--- config.mk ---
export PLATFORM = asap7
export DESIGN_NAME = alu_share_arb
export DESIGN_NICKNAME = d
export VERILOG_FILES = /design/src/rtl/alu_share_arb.sv
export SDC_FILE = /design/constraint.sdc
export NUM_CORES = 1
export LEC_CHECK = 0
export BUFFER_PORTS_ARGS = -buffer_cell BUFx2_ASAP7_75t_R
export CORE_MARGIN = 1
export CORE_UTILIZATION = 35
export CORNER = TC
export DETAILED_ROUTE_END_ITERATION = 8
export PLACE_DENSITY = 0.66
export SYNTH_ARGS = -nofsm -noshare
export SYNTH_HDL_FRONTEND = slang
export SYNTH_SLANG_ARGS = --single-unit
--- constraint.sdc ---
# times in ps, capacitances in fF
create_clock -name clk -period 262 [get_ports clk]
set_input_delay 39.3 -clock clk [delete_from_list [all_inputs] [get_ports clk]]
set_output_delay 39.3 -clock clk [all_outputs]
set_load 10 [all_outputs]
--- src/rtl/alu_share_arb.sv ---
// alu_share_arb
//   Time-shares one external combinational ALU between two requesters.
//   Only one operation is in flight at a time: a command is accepted in
//   IDLE, presented to the ALU for exactly one cycle in EXEC, and its
//   registered result is held in RESP until the owning requester takes it.
//   Contention between the two requesters is resolved round-robin.
//
// Ports
//   clk, rst_n                : clock, asynchronous active-low reset
//   reqN_valid/ready          : command handshake, requester N (N = 0, 1)
//   reqN_op/a/b               : ALU control code and operands
//   rspN_valid/ready          : response handshake, requester N
//   rspN_data/err             : result, undefined-opcode flag
//   alu_ctrl/alu_a/alu_b      : drive the shared ALU (zero outside EXEC)
//   alu_result                : combinational result from the shared ALU
module alu_share_arb #(
   parameter int WIDTH = 32
) (
   input  logic             clk,
   input  logic             rst_n,
   input  logic             req0_valid,
   output logic             req0_ready,
   input  logic [3:0]       req0_op,
   input  logic [WIDTH-1:0] req0_a,
   input  logic [WIDTH-1:0] req0_b,
   input  logic             req1_valid,
   output logic             req1_ready,
   input  logic [3:0]       req1_op,
   input  logic [WIDTH-1:0] req1_a,
   input  logic [WIDTH-1:0] req1_b,
   output logic             rsp0_valid,
   input  logic             rsp0_ready,
   output logic [WIDTH-1:0] rsp0_data,
   output logic             rsp0_err,
   output logic             rsp1_valid,
   input  logic             rsp1_ready,
   output logic [WIDTH-1:0] rsp1_data,
   output logic             rsp1_err,
   output logic [3:0]       alu_ctrl,
   output logic [WIDTH-1:0] alu_a,
   output logic [WIDTH-1:0] alu_b,
   input  logic [WIDTH-1:0] alu_result
);

   typedef enum logic [1:0] {
      IDLE,
      EXEC,
      RESP
   } state_t;

   state_t           state_q, state_d;
   logic             ptr_q, ptr_d;     // requester favoured on contention
   logic             id_q, id_d;       // owner of the in-flight operation
   logic [3:0]       op_q, op_d;
   logic [WIDTH-1:0] a_q, a_d;
   logic [WIDTH-1:0] b_q, b_d;
   logic [WIDTH-1:0] res_q, res_d;
   logic             err_q, err_d;

   logic             grant;            // requester offered ready in IDLE
   logic             op_defined;
   logic             served;

   // A lone valid requester wins regardless of the pointer; otherwise
   // (both or neither valid) the pointer decides.
   always_comb begin
      grant = ptr_q;
      if (req0_valid && !req1_valid) begin
         grant = 1'b0;
      end else if (req1_valid && !req0_valid) begin
         grant = 1'b1;
      end
   end

   always_comb begin
      case (op_q)
         4'b0000, 4'b0001, 4'b0010, 4'b0011,
         4'b0100, 4'b0101, 4'b1000, 4'b1001: op_defined = 1'b1;
         default:                            op_defined = 1'b0;
      endcase
   end

   always_comb begin
      req0_ready = (state_q == IDLE) && !grant;
      req1_ready = (state_q == IDLE) &&  grant;

      rsp0_valid = (state_q == RESP) && !id_q;
      rsp1_valid = (state_q == RESP) &&  id_q;
      rsp0_data  = rsp0_valid ? res_q : '0;
      rsp1_data  = rsp1_valid ? res_q : '0;
      rsp0_err   = rsp0_valid && err_q;
      rsp1_err   = rsp1_valid && err_q;

      alu_ctrl   = (state_q == EXEC) ? op_q : '0;
      alu_a      = (state_q == EXEC) ? a_q  : '0;
      alu_b      = (state_q == EXEC) ? b_q  : '0;

      served     = id_q ? rsp1_ready : rsp0_ready;
   end

   always_comb begin
      state_d = state_q;
      ptr_d   = ptr_q;
      id_d    = id_q;
      op_d    = op_q;
      a_d     = a_q;
      b_d     = b_q;
      res_d   = res_q;
      err_d   = err_q;
      case (state_q)
         IDLE: begin
            if (req0_valid && req0_ready) begin
               id_d    = 1'b0;
               op_d    = req0_op;
               a_d     = req0_a;
               b_d     = req0_b;
               state_d = EXEC;
            end else if (req1_valid && req1_ready) begin
               id_d    = 1'b1;
               op_d    = req1_op;
               a_d     = req1_a;
               b_d     = req1_b;
               state_d = EXEC;
            end
         end
         EXEC: begin
            // Undefined opcodes still occupy the ALU slot but report zero.
            res_d   = op_defined ? alu_result : '0;
            err_d   = !op_defined;
            state_d = RESP;
         end
         RESP: begin
            if (served) begin
               ptr_d   = !id_q;
               state_d = IDLE;
            end
         end
         default: state_d = IDLE;
      endcase
   end

   always_ff @(posedge clk or negedge rst_n) begin
      if (!rst_n) begin
         state_q <= IDLE;
         ptr_q   <= 1'b0;
         id_q    <= 1'b0;
         op_q    <= '0;
         a_q     <= '0;
         b_q     <= '0;
         res_q   <= '0;
         err_q   <= 1'b0;
      end else begin
         state_q <= state_d;
         ptr_q   <= ptr_d;
         id_q    <= id_d;
         op_q    <= op_d;
         a_q     <= a_d;
         b_q     <= b_d;
         res_q   <= res_d;
         err_q   <= err_d;
      end
   end

endmodule
Word-level counts from Yosys, hierarchy flattened
Memory sizes are Yosys's and may differ from the RTL's.
Cells that the tools add are included.
Storage, ports and cells
  bits in writable memories: 0
  logic and storage cells: 54
  bits in latches: 0
  bits in read-only memories: 16
  bits of input ports: 174
  bits in registers: 105
  output and inout port bits: 138
  memories: 1
Operators by class
  reduce and logical (&&, ||, !) cells: 20
  muxes and demuxes: 21
  magnitude comparators: 0
  shifts and indexed selects: 0
  equality and inequality tests: 4
  div/mod/pow operators: 0
  bitwise logic cells: 0
  add/sub/neg operators: 0
  $mul: 0
Memory list
  (no name shown): words 16, bits a word 1, read ports 1, clocked after memory_dff 0, write ports 0, line 76  | case (op_q)
Operators with widths (count)
  $mux W32: 9
  $mux W4: 3
  $logic_and A1 B1 Y1: 10
  $mux W2: 3
  $pmux W2 S3: 1
  $reduce_and A2 Y1: 3
  $logic_not A1 Y1: 5
  $mux W1: 5
  $ne A3 B1 Y1 const B: 1
  $eq A2 B1 Y1 const B: 1
  $eq A2 B2 Y1 const B: 1
  $logic_not A2 Y1: 1
  $ne A2 B2 Y1 const B: 1
  $reduce_bool A2 Y1: 1

Depth between registers and ports, before layout
Gate-level depths: netlist of run 1.
  word-level depth: 9
  mapped depth: 7
  mapped depth without buffers: 3

Least setup slack after synthesis of run 1
No wires, ideal clock.
  kind: reg2out
  from: reg state_q[0]
  to: out rsp0_data[10]
  stages on the path, launching flop included: 7
  setup slack: -14.2 ps
  arrival time: 236.9 ps
  data required time: 222.7 ps
  buffers on the path: 3
  path through: DFFASRHQNx1 > BUFx6f > INVx2 > OR3x1 > BUFx2 > BUFx3 > NOR2x1
Between the ends
  cells in the longest elaborated chain, start to end: 3
RTL lines
  start: declaration: line 51  | state_t state_q, state_d;
  start signal: assignment: line 153  | state_q <= state_d;
  $eq A2 B2 Y1: line 87  | rsp0_valid = (state_q == RESP) && !id_q;
  $logic_and A1 B1 Y1: line 87
  $mux W32: line 89  | rsp0_data = rsp0_valid ? res_q : '0;
  end: declaration: line 33  | output logic [WIDTH-1:0] rsp0_data,
Every way passes these cells.

Final worst setup path of run 1
  from: reg state_q[0]
  to: out rsp1_data[23]
Between the ends
  cells in the longest elaborated chain, start to end: 3
RTL lines
  $eq A2 B2 Y1: line 88  | rsp1_valid = (state_q == RESP) && id_q;
  $logic_and A1 B1 Y1: line 88
  $mux W32: line 90  | rsp1_data = rsp1_valid ? res_q : '0;
  end: declaration: line 37  | output logic [WIDTH-1:0] rsp1_data,
Every way passes these cells.

==> flow_metrics.env, run 1 <==
export IMPL_routed_wl_um=3010
export IMPL_ys_seq_area_share_pct=38.6
export IMPL_grtUsagem2_pct=21.3
export IMPL_dp_hpwl_um=2070
export IMPL_postSynthAreaPerCell_sq_um=0.126
export IMPL_path_delay_family="buffers and inverters"
export IMPL_post_route_cell_area_sq_um=149
export IMPL_r2r_end="a_q[12]"
export IMPL_netlist_area_sq_um=103
export IMPL_grt_usage_pct=9.59
export IMPL_async_reset_ff_share_pct=100
export IMPL_r2r_start="state_q[1]"
export IMPL_hold_viol_final=0
export IMPL_hp_class="primary input to flip-flop"
export IMPL_ys_top_cells_by_area="DFFASRHQNx1 (39%), AOI221x1 (13%), NOR2x1 (11%)"
export IMPL_path_cells="INVx2 -> OR3x2 -> BUFx6f -> NOR2x1 -> BUFx6f"
export IMPL_grt_pass1_vias=8902
export IMPL_drv_cap=0
export IMPL_p_sw_share_pct=51.6
export IMPL_drv_slew=0
export IMPL_cp_common_cell="BUFx6f"
export IMPL_crit_fanout=7
export IMPL_crit_type="flip-flop to primary output"
export IMPL_synthMostInstantiatedCell="INVx1"
export IMPL_synth_largest_area_cell="DFFASRHQNx1"
export IMPL_worstSetupPathDepth=5
export IMPL_fmax_mhz=3100
export IMPL_n_fill_cell=1397
export IMPL_outcome="finished, violations left"
export IMPL_start_util_pct=35.4
export IMPL_ys_flop_type="DFFASRHQNx1"
export IMPL_slowest_delay_ps=68
export IMPL_rsz0062_at_grt="true"
export IMPL_wl_per_cell_um=2.08
export IMPL_place_ws_ps=3.11
export IMPL_drc_errors=0
export IMPL_core_area_sq_um=291
export IMPL_setup_viol=139
export IMPL_leakage_nw=120
export IMPL_worst_path_max_delay_cell="DFFASRHQNx1"
export IMPL_drive_gt1_share_pct=43.5
export IMPL_critPathLaunch="state_q[0]"
export IMPL_power_mw=3.47
export IMPL_intPower_mw=1.68
export IMPL_clock_skew_ps=5.14
export IMPL_cts_sinks=105
export IMPL_grt_max_degree=65
export IMPL_die_area_sq_um=367
export IMPL_via_per_inst=6.37
export IMPL_clock_latency_ps=68
export IMPL_yosysUniqueCellTypes=24
export IMPL_grt_busiest_layer="M2"
export IMPL_cts_root_buf="BUFx4"
export IMPL_fp_dieH_um=19.2
export IMPL_hold_ws_ps=4.51
export IMPL_min_period_over_period_pct=123
export IMPL_worst_slack_ps=-60.7
export IMPL_cts_buffers=9
export IMPL_fp_row_count=63
export IMPL_cts_setup_buffers=0
export IMPL_multiInputGateArea_sq_um=46.8
export IMPL_relSlewSlack_pct=63.3
export IMPL_vias=9203
export IMPL_r2r_slack_ps=-0.2
export IMPL_fp_dieW_um=19.2
export IMPL_grt_overflow=0
export IMPL_n_antenna_cell=0
export IMPL_cts_tree="done"
export IMPL_ys_seq_elements=105
export IMPL_clk_pin_slew_worst_paths_ps=30
export IMPL_power_switching_mw=1.79
export IMPL_finalSetupTns_ps=-7007
export IMPL_grt_pass1_wl_um=4500
export IMPL_io_pins=312
export IMPL_first_iter_violations=240
export IMPL_cp_end_kind="primary output"
export IMPL_cp_required_ps=223
export IMPL_htree_levels=3
export IMPL_nNetsFinal=1489
export IMPL_port_buffer_count=311
export IMPL_vdd_drop_max_v=0.00932
export IMPL_power_density_nw_per_um2=23300
export IMPL_placed_area_sq_um=132
export IMPL_reg2reg_depth=5
export IMPL_clockBufferDepth=2
export IMPL_p_comb_share_pct=64.7
export IMPL_grt_util_m3_pct=18.3
export IMPL_seqCellArea_sq_um=39.8
export IMPL_synthToLayoutAreaGrowth_pct=44.5
export IMPL_drtPass1Iterations=4
export IMPL_worstPathArrival_ps=283
export IMPL_start_kind="flip-flop"
export IMPL_ant_nets=0
export IMPL_fin_crit_ps=323
export IMPL_p_seq_share_pct=26.6
export IMPL_tightest_slew_ps=117
export IMPL_grt_util_m4_pct=3.82
export IMPL_crit_end="rsp1_data[23]"
export IMPL_p_clk_share_pct=8.7
export IMPL_routabilityCongestion=0.544
export IMPL_synth_common_cells="INVx1 (242), NOR2x1 (135), DFFASRHQNx1 (105), AND3x1 (70), OA211x2 (69)"
export IMPL_cp_num_buf_inv=3
export IMPL_yosysTopAreaCellShare_pct=38.6
export IMPL_ys_warn_count=1
export IMPL_synthCells=816
export IMPL_violations="setup timing"
## layout by cell type, fill, tap and decap left out, types with 2 or more instances in the layout
cell,Yosys,routed
INVx1,242,239
MAJx2,2,2
BUFx10,0,4
AO22x1,32,32
TIEHIx1,1,105
BUFx8,0,4
BUFx4,0,9
BUFx2,50,319
OA211x2,69,69
OAI21x1,2,2
INVx2,1,3
DFFASRHQNx1,105,105
AOI221x1,68,68
BUFx4f,3,2
AND3x2,0,10
AND3x1,70,60
BUFx6f,9,86
NAND2x1,3,2
OR3x2,0,2
BUFx3,14,48
NOR2x2,0,8
NOR2x1,135,127
## registers in the layout, summed over array words and instances (netlist names)
| signal | flops |
|---|---|
| state_q | 2 |
| a_q | 32 |
| id_q | 1 |
| res_q | 32 |
| ptr_q | 1 |
| err_q | 1 |
| b_q | 32 |
| op_q | 4 |
## final cells by class
type                            count  area share, %
Clock buffer                       15           1.38
Sequential cell                   105           26.7
Tie cell                          105           3.08
Tap cell                          126           2.47
Inverter                          243           7.18
Timing Repair Buffer              460           27.8
Multi-Input combinational cell    391           31.4
## stage by stage
| stage | std cells | utilization (%) |
|---|---|---|
| 2_1_floorplan | 920 | - |
| 4_1_cts | 1435 | 50.4 |
| 5_1_grt | 1445 | 51.2 |
| 3_5_place_dp | 1311 | 45.2 |
| 6_report | 1445 | 51.2 |
| 3_3_place_gp | 1311 | 45.2 |
## power groups by stage
stage / logic, mW / clock network (mW) / registers [mW]
final: 2.25 / 0.303 / 0.922
after global routing: 2.34 / 0.322 / 0.934
after CTS: 2.20 / 0.309 / 0.920
after detailed placement: 2.09 / 0 / 0.933
after global placement: 2.08 / 0 / 0.930
after floorplan: 1.76 / 0 / 0.913
## routing by layer
metal,routed length (um),part of all wire (%)
M5,169,5.6
M4,373,12
M3,1370,46
M2,1090,36
M7,0,0
M6,0,0
## worst min path at each step
stage | startpoint | cells after the start | slack, ps | endpoint
6_report | alu_result[21] | 3 | 5 | res_q[21]
5_1_grt | alu_result[21] | 3 | -0.02 | res_q[21]
3_5_place_dp | rst_n | 1 | 60 | res_q[10]
4_1_cts | alu_result[27] | 3 | 0.4 | res_q[27]
2_1_floorplan | rst_n | 0 | 18 | a_q[0]
3_3_place_gp | rst_n | 1 | 60 | res_q[1]
## what timing repair did
item | in CTS | in global routing
hold buffers | 106 | 10
endpoints found under the hold margin | 135 | 10
pin swaps | 1 | 2
endpoints found under the setup margin | 140 | 201
cloned | 3 | 0
gates resized for setup | 209 | 65
## kinds of logic (layout without fill, tap and decap cells)
family	Yosys count	after routing	share of synthesized area (%)
buffers and inverters	319	718	16.7
other	1	105	0.0424
adders and majority gates	2	2	0.255
DFF	105	105	38.6
AOI/OAI and AO/OA	177	177	26.4
and+or+nand+nor	212	212	18.0
## worst reg2reg max path: stages, from the launching register on
cell         delay [ps]
DFFASRHQNx1          75
BUFx3                30
OA211x2              46
BUFx24               35
NOR2x1               51
AOI221x1             17
(Power assumes the default switching activity.)
==> run 2: changes to the inputs <==
ABC_AREA = 1   (was not set)
TNS_END_PERCENT = 1   (was not set)
==> run 2 against run 1 <==
  * The flow still finishes with violations (setup timing)
  * Clock skew down 0.97 ps
  * Flip-flop and latch count unchanged
  * Area after synthesis up 1.6%
  * Sequential power up 0.9%
  * Setup slack worse by 37 ps
  * Total power up 18%
  * Clock power down 16%
  * First-iteration DRC count down 32%
  * Hold slack worse by 0.30 ps
  * Largest power group unchanged
==> flow_metrics.env, run 2 <==
export IMPL_ys_flop_type="DFFASRHQNx1"
export IMPL_drtPass1Iterations=3
export IMPL_wl_m3_um=1600
export IMPL_io_pins=312
export IMPL_cts_tree="done"
export IMPL_leakage_nw=154
export IMPL_ys_seq_elements=105
export IMPL_intPower_mw=1.92
export IMPL_dp_cells=1323
export IMPL_power_mw=4.09
export IMPL_vdd_drop_max_v=0.00694
export IMPL_synthMostInstantiatedCell="OAI21x1"
export IMPL_crit_fanout=80
export IMPL_grt_pass1_wl_um=5060
export IMPL_crit_type="flip-flop to primary output"
export IMPL_hp_class="primary input to flip-flop"
export IMPL_cts_sinks=105
export IMPL_die_area_sq_um=373
export IMPL_power_switching_mw=2.16
export IMPL_worstPathArrival_ps=320
export IMPL_outcome="finished, violations left"
export IMPL_violations="setup timing"
export IMPL_cp_end_kind="primary output"
export IMPL_worst_slack_ps=-97.8
export IMPL_post_route_cell_area_sq_um=168
export IMPL_ys_warn_count=1
export IMPL_relSlewSlack_pct=47.6
export IMPL_slowest_delay_ps=70
export IMPL_first_iter_violations=163
export IMPL_p_sw_share_pct=52.9
export IMPL_async_reset_ff_share_pct=100
export IMPL_final_common_cell="BUFx2"
export IMPL_p_clk_share_pct=6.3
export IMPL_dp_hpwl_um=2190
export IMPL_fp_dieH_um=19.3
export IMPL_final_cell_mix="BUFx2 (406), OAI21x1 (206), INVx1 (105), DFFASRHQNx1 (105), TIEHIx1 (105)"
export IMPL_fin_crit_ps=360
export IMPL_start_kind="flip-flop"
export IMPL_p_comb_share_pct=71.0
export IMPL_cp_required_ps=223
export IMPL_drv_slew=0
export IMPL_routabilityCongestion=0.553
export IMPL_seqCellArea_sq_um=39.8
export IMPL_synthCells=818
export IMPL_m2Wirelength_um=1210
export IMPL_synthToLayoutAreaGrowth_pct=60.2
export IMPL_ys_top_cells_by_area="DFFASRHQNx1 (38%), OAI21x1 (23%), AND3x1 (8.3%)"
export IMPL_core_area_sq_um=293
export IMPL_stdcell_count=1577
export IMPL_synth_adder_area_share_pct=0.125
export IMPL_clockBufferDepth=2
export IMPL_power_density_nw_per_um2=24300
export IMPL_fp_row_count=63
export IMPL_clock_skew_ps=4.17
export IMPL_grt_pass1_vias=9685
export IMPL_synth_xor_area_share_pct=0
export IMPL_worst_path_max_delay_cell="DFFASRHQNx1"
export IMPL_drc_errors=0
export IMPL_path_delay_family="buffers and inverters"
export IMPL_grt_overflow=0
export IMPL_grt_usage_pct=10.7
export IMPL_htree_levels=3
export IMPL_n_fill_cell=1396
export IMPL_synth_comb_area_leader="compound AO/OA/AOI/OAI gates"
export IMPL_yosysUniqueCellTypes=20
export IMPL_rsz0062_at_grt="true"
export IMPL_routed_wl_um=3450
export IMPL_fmax_mhz=2780
export IMPL_path_cells="BUFx3 -> BUFx16f -> AND3x1 -> BUFx2"
export IMPL_tightest_slew_ps=168
export IMPL_min_period_over_period_pct=137
export IMPL_vias=10400
export IMPL_grt_max_degree=81
export IMPL_dr_wl_m4_um=486
export IMPL_synth_compound_area_share_pct=33.8
export IMPL_synth_largest_area_cell="DFFASRHQNx1"
export IMPL_drive_gt1_share_pct=47.0
export IMPL_ys_seq_area_share_pct=38.0
export IMPL_via_per_inst=6.57
export IMPL_setup_viol=150
export IMPL_clock_latency_ps=66
export IMPL_place_ws_ps=-3.75
export IMPL_synth_common_cells="OAI21x1 (206), INVx1 (108), DFFASRHQNx1 (105), AND3x1 (100), AOI21x1 (71)"
export IMPL_start_util_pct=35.8
export IMPL_top_regs="a_q x32, b_q x32, res_q x32"
export IMPL_port_buffer_count=311
export IMPL_clk_pin_slew_worst_paths_ps=30
export IMPL_p_seq_share_pct=22.7
export IMPL_multiInputGateArea_sq_um=57.9
export IMPL_hold_viol_final=0
export IMPL_ant_nets=0
export IMPL_drv_cap=0
export IMPL_n_antenna_cell=0
export IMPL_fp_dieW_um=19.3
export IMPL_postSynthAreaPerCell_sq_um=0.128
export IMPL_wl_per_cell_um=2.19
export IMPL_placed_area_sq_um=137
export IMPL_cp_num_buf_inv=3
export IMPL_netlist_area_sq_um=105
export IMPL_hold_ws_ps=4.21
export IMPL_cts_root_buf="BUFx4"
export IMPL_yosysTopAreaCellShare_pct=38.0
export IMPL_cts_buffers=9
export IMPL_synth_simple_area_share_pct=17.8
export IMPL_nNetsFinal=1620
[run 2: cell types whose count changed after synthesis, moves of 30 or more]
cell / previous run / this run
AO22x1: 32 / 0
INVx1: 242 / 108
AND2x2: 1 / 33
OA211x2: 69 / 0
AOI21x1: 1 / 71
AOI221x1: 68 / 0
OAI21x1: 2 / 206
AO21x1: 1 / 33
AND3x1: 70 / 100
NOR2x1: 135 / 70
[run 2: metrics by stage]
step	TNS, ps	util [%]
3_3_place_gp	-58.2	46.7
4_1_cts	-8242	54.0
6_report	-9365	57.3
2_1_floorplan	-600	-
5_1_grt	-10936	57.3
3_5_place_dp	-104	46.7
[run 2: final timing paths]
check                                start        end  slack [ps]  cells past startpoint
worst min-delay path             req1_b[0]     b_q[0]           4                      4
worst max-delay path            state_q[1]  alu_b[20]         -98                      4
worst min register to register     a_q[15]    a_q[15]          63                      3
max in group asynchronous            rst_n   res_q[6]         200                      3
worst max register to register  state_q[1]    b_q[31]          -8                      8
min in group asynchronous            rst_n   res_q[3]           6                      3
[run 2: logic make-up after synthesis]
family	Yosys count
flops	105
compound gates	312
simple gates	212
fa+ha+maj	1
other cells	1
buf+inv	187
[run 2: what timing repair did]
item                                    4_1_cts  5_1_grt
setup buffers                                 1        5
endpoints found under the hold margin       124       18
pin swaps                                     0        7
resized for setup                           206      163
endpoints found under the setup margin      158      152
gates cloned                                  1        4
hold buffers                                209       18
[run 2: worst register-to-register path: stages, from the launching register on]
cell	delay, ps
DFFASRHQNx1	68
BUFx3	25
BUFx3	20
NAND2x2	16
NOR2x2	27
BUFx10	37
OAI21x1	28
OAI21x1	14
BUFx2	20
[run 2: per-layer routing]
metal / vias to the layer above / GRT usage, % / part of all wire [%]
M7: - / 0 / 0
M6: 0 / 0 / 0
M5: 0 / 3.03 / 4.3
M4: 147 / 4.35 / 14
M3: 915 / 20.6 / 46
M2: 5464 / 24.4 / 35
M1: 3838 / - / -
[run 2: cell type report]
class	count	share of cell area, %
multi-input combinational	525	34.5
timing repair buffer	591	33.0
sequential	105	23.7
inverter	109	2.90
tie	105	2.74
tap	126	2.19
clock buffer	12	0.756
clock inverter	4	0.191
[run 2: power groups by stage]
stage               sequential (mW)  clock (mW)  combinational (mW)
floorplan                     0.929           0                2.07
global placement              0.942           0                2.52
detailed placement            0.944           0                2.53
CTS                           0.927       0.263                2.73
global route                  0.941       0.276                3.02
finish                        0.930       0.256                2.90
==> run 3: changes to the inputs <==
REMOVE_ABC_BUFFERS = 1   (was not set)
==> run 3 against run 2 <==
  * The run still ends with setup timing unresolved
  * Sequential share of layout area fell by 0.26 points
  * First-iteration DRC count grew 56%
  * Wire length rose by 2.1%
  * Sequential power fell by 2.8%
  * Cell count is 1.5% higher
  * Highest routed layer unchanged
  * Fmax grew 9.9%
  * Flip-flop and latch count did not move
  * Clock skew increased by 1.7 ps
  * Setup slack gained 32 ps
  * Global-route usage grew 0.46 points
==> flow_metrics.env, run 3 (same netlist as run 2, synthesis figures left out) <==
export IMPL_drive_gt1_share_pct=45.9
export IMPL_nNetsFinal=1644
export IMPL_routabilityCongestion=0.566
export IMPL_worst_path_max_delay_cell="DFFASRHQNx1"
export IMPL_clk_pin_slew_worst_paths_ps=32
export IMPL_htree_levels=3
export IMPL_final_cell_mix="BUFx2 (429), OAI21x1 (206), BUFx6f (152)"
export IMPL_drc_errors=0
export IMPL_ant_nets=0
export IMPL_grt_max_degree=69
export IMPL_crit_fanout=9
export IMPL_min_period_over_period_pct=125
export IMPL_via_per_inst=6.60
export IMPL_port_buffer_count=311
export IMPL_start_util_pct=35.8
export IMPL_grt_overflow=0
export IMPL_cts_sinks=105
export IMPL_n_antenna_cell=0
export IMPL_cts_buffers=9
export IMPL_cts_tree="done"
export IMPL_relSlewSlack_pct=42.7
export IMPL_drtPass1Iterations=4
export IMPL_wl_per_cell_um=2.20
export IMPL_fin_crit_ps=327
export IMPL_dp_hpwl_um=2220
export IMPL_top_regs="a_q x32, b_q x32, res_q x32"
export IMPL_path_cells="INVx2 -> OR3x2 -> BUFx6f -> NOR2x1 -> BUFx6f"
export IMPL_cp_end_kind="primary output"
export IMPL_start_kind="flip-flop"
export IMPL_drv_cap=0
export IMPL_leakage_nw=156
export IMPL_outcome="finished, violations left"
export IMPL_fmax_mhz=3060
export IMPL_io_pins=312
export IMPL_rsz0062_at_grt="true"
export IMPL_cp_required_ps=223
export IMPL_vias=10600
export IMPL_fp_row_count=63
export IMPL_hold_ws_ps=2.90
export IMPL_final_common_cell="BUFx2"
export IMPL_clock_latency_ps=69
export IMPL_tightest_slew_ps=183
export IMPL_crit_type="flip-flop to primary output"
export IMPL_n_fill_cell=1308
export IMPL_fp_dieH_um=19.3
export IMPL_core_area_sq_um=293
export IMPL_slowest_delay_ps=70
export IMPL_power_density_nw_per_um2=24400
export IMPL_hp_class="primary input to flip-flop"
export IMPL_finalSetupTns_ps=-7972
export IMPL_stdcell_count=1601
export IMPL_violations="setup timing"
export IMPL_clock_skew_ps=5.91
export IMPL_first_iter_violations=255
export IMPL_worst_slack_ps=-65.3
export IMPL_clockBufferDepth=2
export IMPL_cts_root_buf="BUFx4"
export IMPL_vdd_drop_max_v=0.0143
export IMPL_grt_pass1_vias=9885
export IMPL_hold_viol_final=0
export IMPL_drv_slew=0
export IMPL_die_area_sq_um=373
export IMPL_worstPathArrival_ps=288
export IMPL_grt_pass1_wl_um=5280
export IMPL_dp_cells=1321
export IMPL_setup_viol=164
export IMPL_synthToLayoutAreaGrowth_pct=62.0
export IMPL_cp_common_cell="BUFx6f"
export IMPL_routed_wl_um=3520
export IMPL_grt_usage_pct=11.1
export IMPL_fp_dieW_um=19.3
==> run 3: cell types whose count changed in the layout (fill, tap and decap cells not counted), sizes merged <==
cell	previous run	this run
BUF	603	627
CKINVDC	0	2
INV	113	111
==> run 3: path summary, 6_finish.rpt <==
kind                       startpoint             to  slack (ps)  cells past startpoint
min reg2reg                   a_q[17]        a_q[17]          63                      3
max in group asynchronous       rst_n      res_q[24]         217                      3
max                        state_q[0]  rsp1_data[21]         -65                      5
min in group asynchronous       rst_n        b_q[19]           5                      3
max reg2reg                state_q[0]        a_q[19]         -21                      7
min                        req1_b[29]        b_q[29]           3                      4
==> run 3: worst max-delay path, delay by kind of cell (launching register included) <==
family / cells / cell delay (ps)
flip-flops: 1 / 70
buffers and inverters: 3 / 77
AND/OR/NAND/NOR: 2 / 69
==> run 3: per-layer routing <==
layer	up-vias	GRT usage, %	part of all wire [%]	wire length, um
M7	-	0	0	0
M6	0	0	0	0
M5	0	2.88	3.9	137
M4	143	4.87	16	568
M3	974	21.5	47	1650
M2	5572	25.4	33	1160
M1	3885	-	-	-
==> run 3: per-stage QoR <==
| step | total power [mW] | area, sq um | utilization, % | setup slack [ps] |
|---|---|---|---|---|
| floorplan | 2.40 | 103 | - | -968 |
| global placement | 3.43 | 136 | 46.4 | -5.19 |
| detailed placement | 3.44 | 136 | 46.4 | -7.82 |
| CTS | 4.08 | 166 | 56.8 | -64.1 |
| global route | 4.28 | 170 | 57.9 | -77.8 |
| finish | 4.15 | 170 | 57.9 | -65.3 |
==> run 3: repair_timing <==
| item | in CTS | in global routing |
|---|---|---|
| hold buffers | 228 | 28 |
| endpoints found under the hold margin | 206 | 28 |
| setup buffers | 3 | 0 |
| endpoints found under the setup margin | 155 | 203 |
| gates resized for setup | 413 | 33 |
| gates cloned | 5 | 0 |
| pin swaps | 3 | 6 |
==> run 3: power by group <==
part           internal, mW  switching (mW)  leakage (nW)  total (mW)
Clock                 0.122           0.181          2.59       0.303
Sequential            0.776           0.128          17.7       0.904
Combinational          1.11            1.83           136        2.94
==> run 3: area by class of cell <==
type | instances | area (sq um) | area share [%]
clock buffer | 12 | 1.53 | 0.902
clock inverter | 4 | 0.875 | 0.515
inverter | 109 | 4.84 | 2.85
multi-input combinational | 525 | 54.7 | 32.2
sequential | 105 | 39.8 | 23.4
tap | 126 | 3.67 | 2.16
tie | 105 | 4.59 | 2.71
timing repair buffer | 615 | 59.8 | 35.2
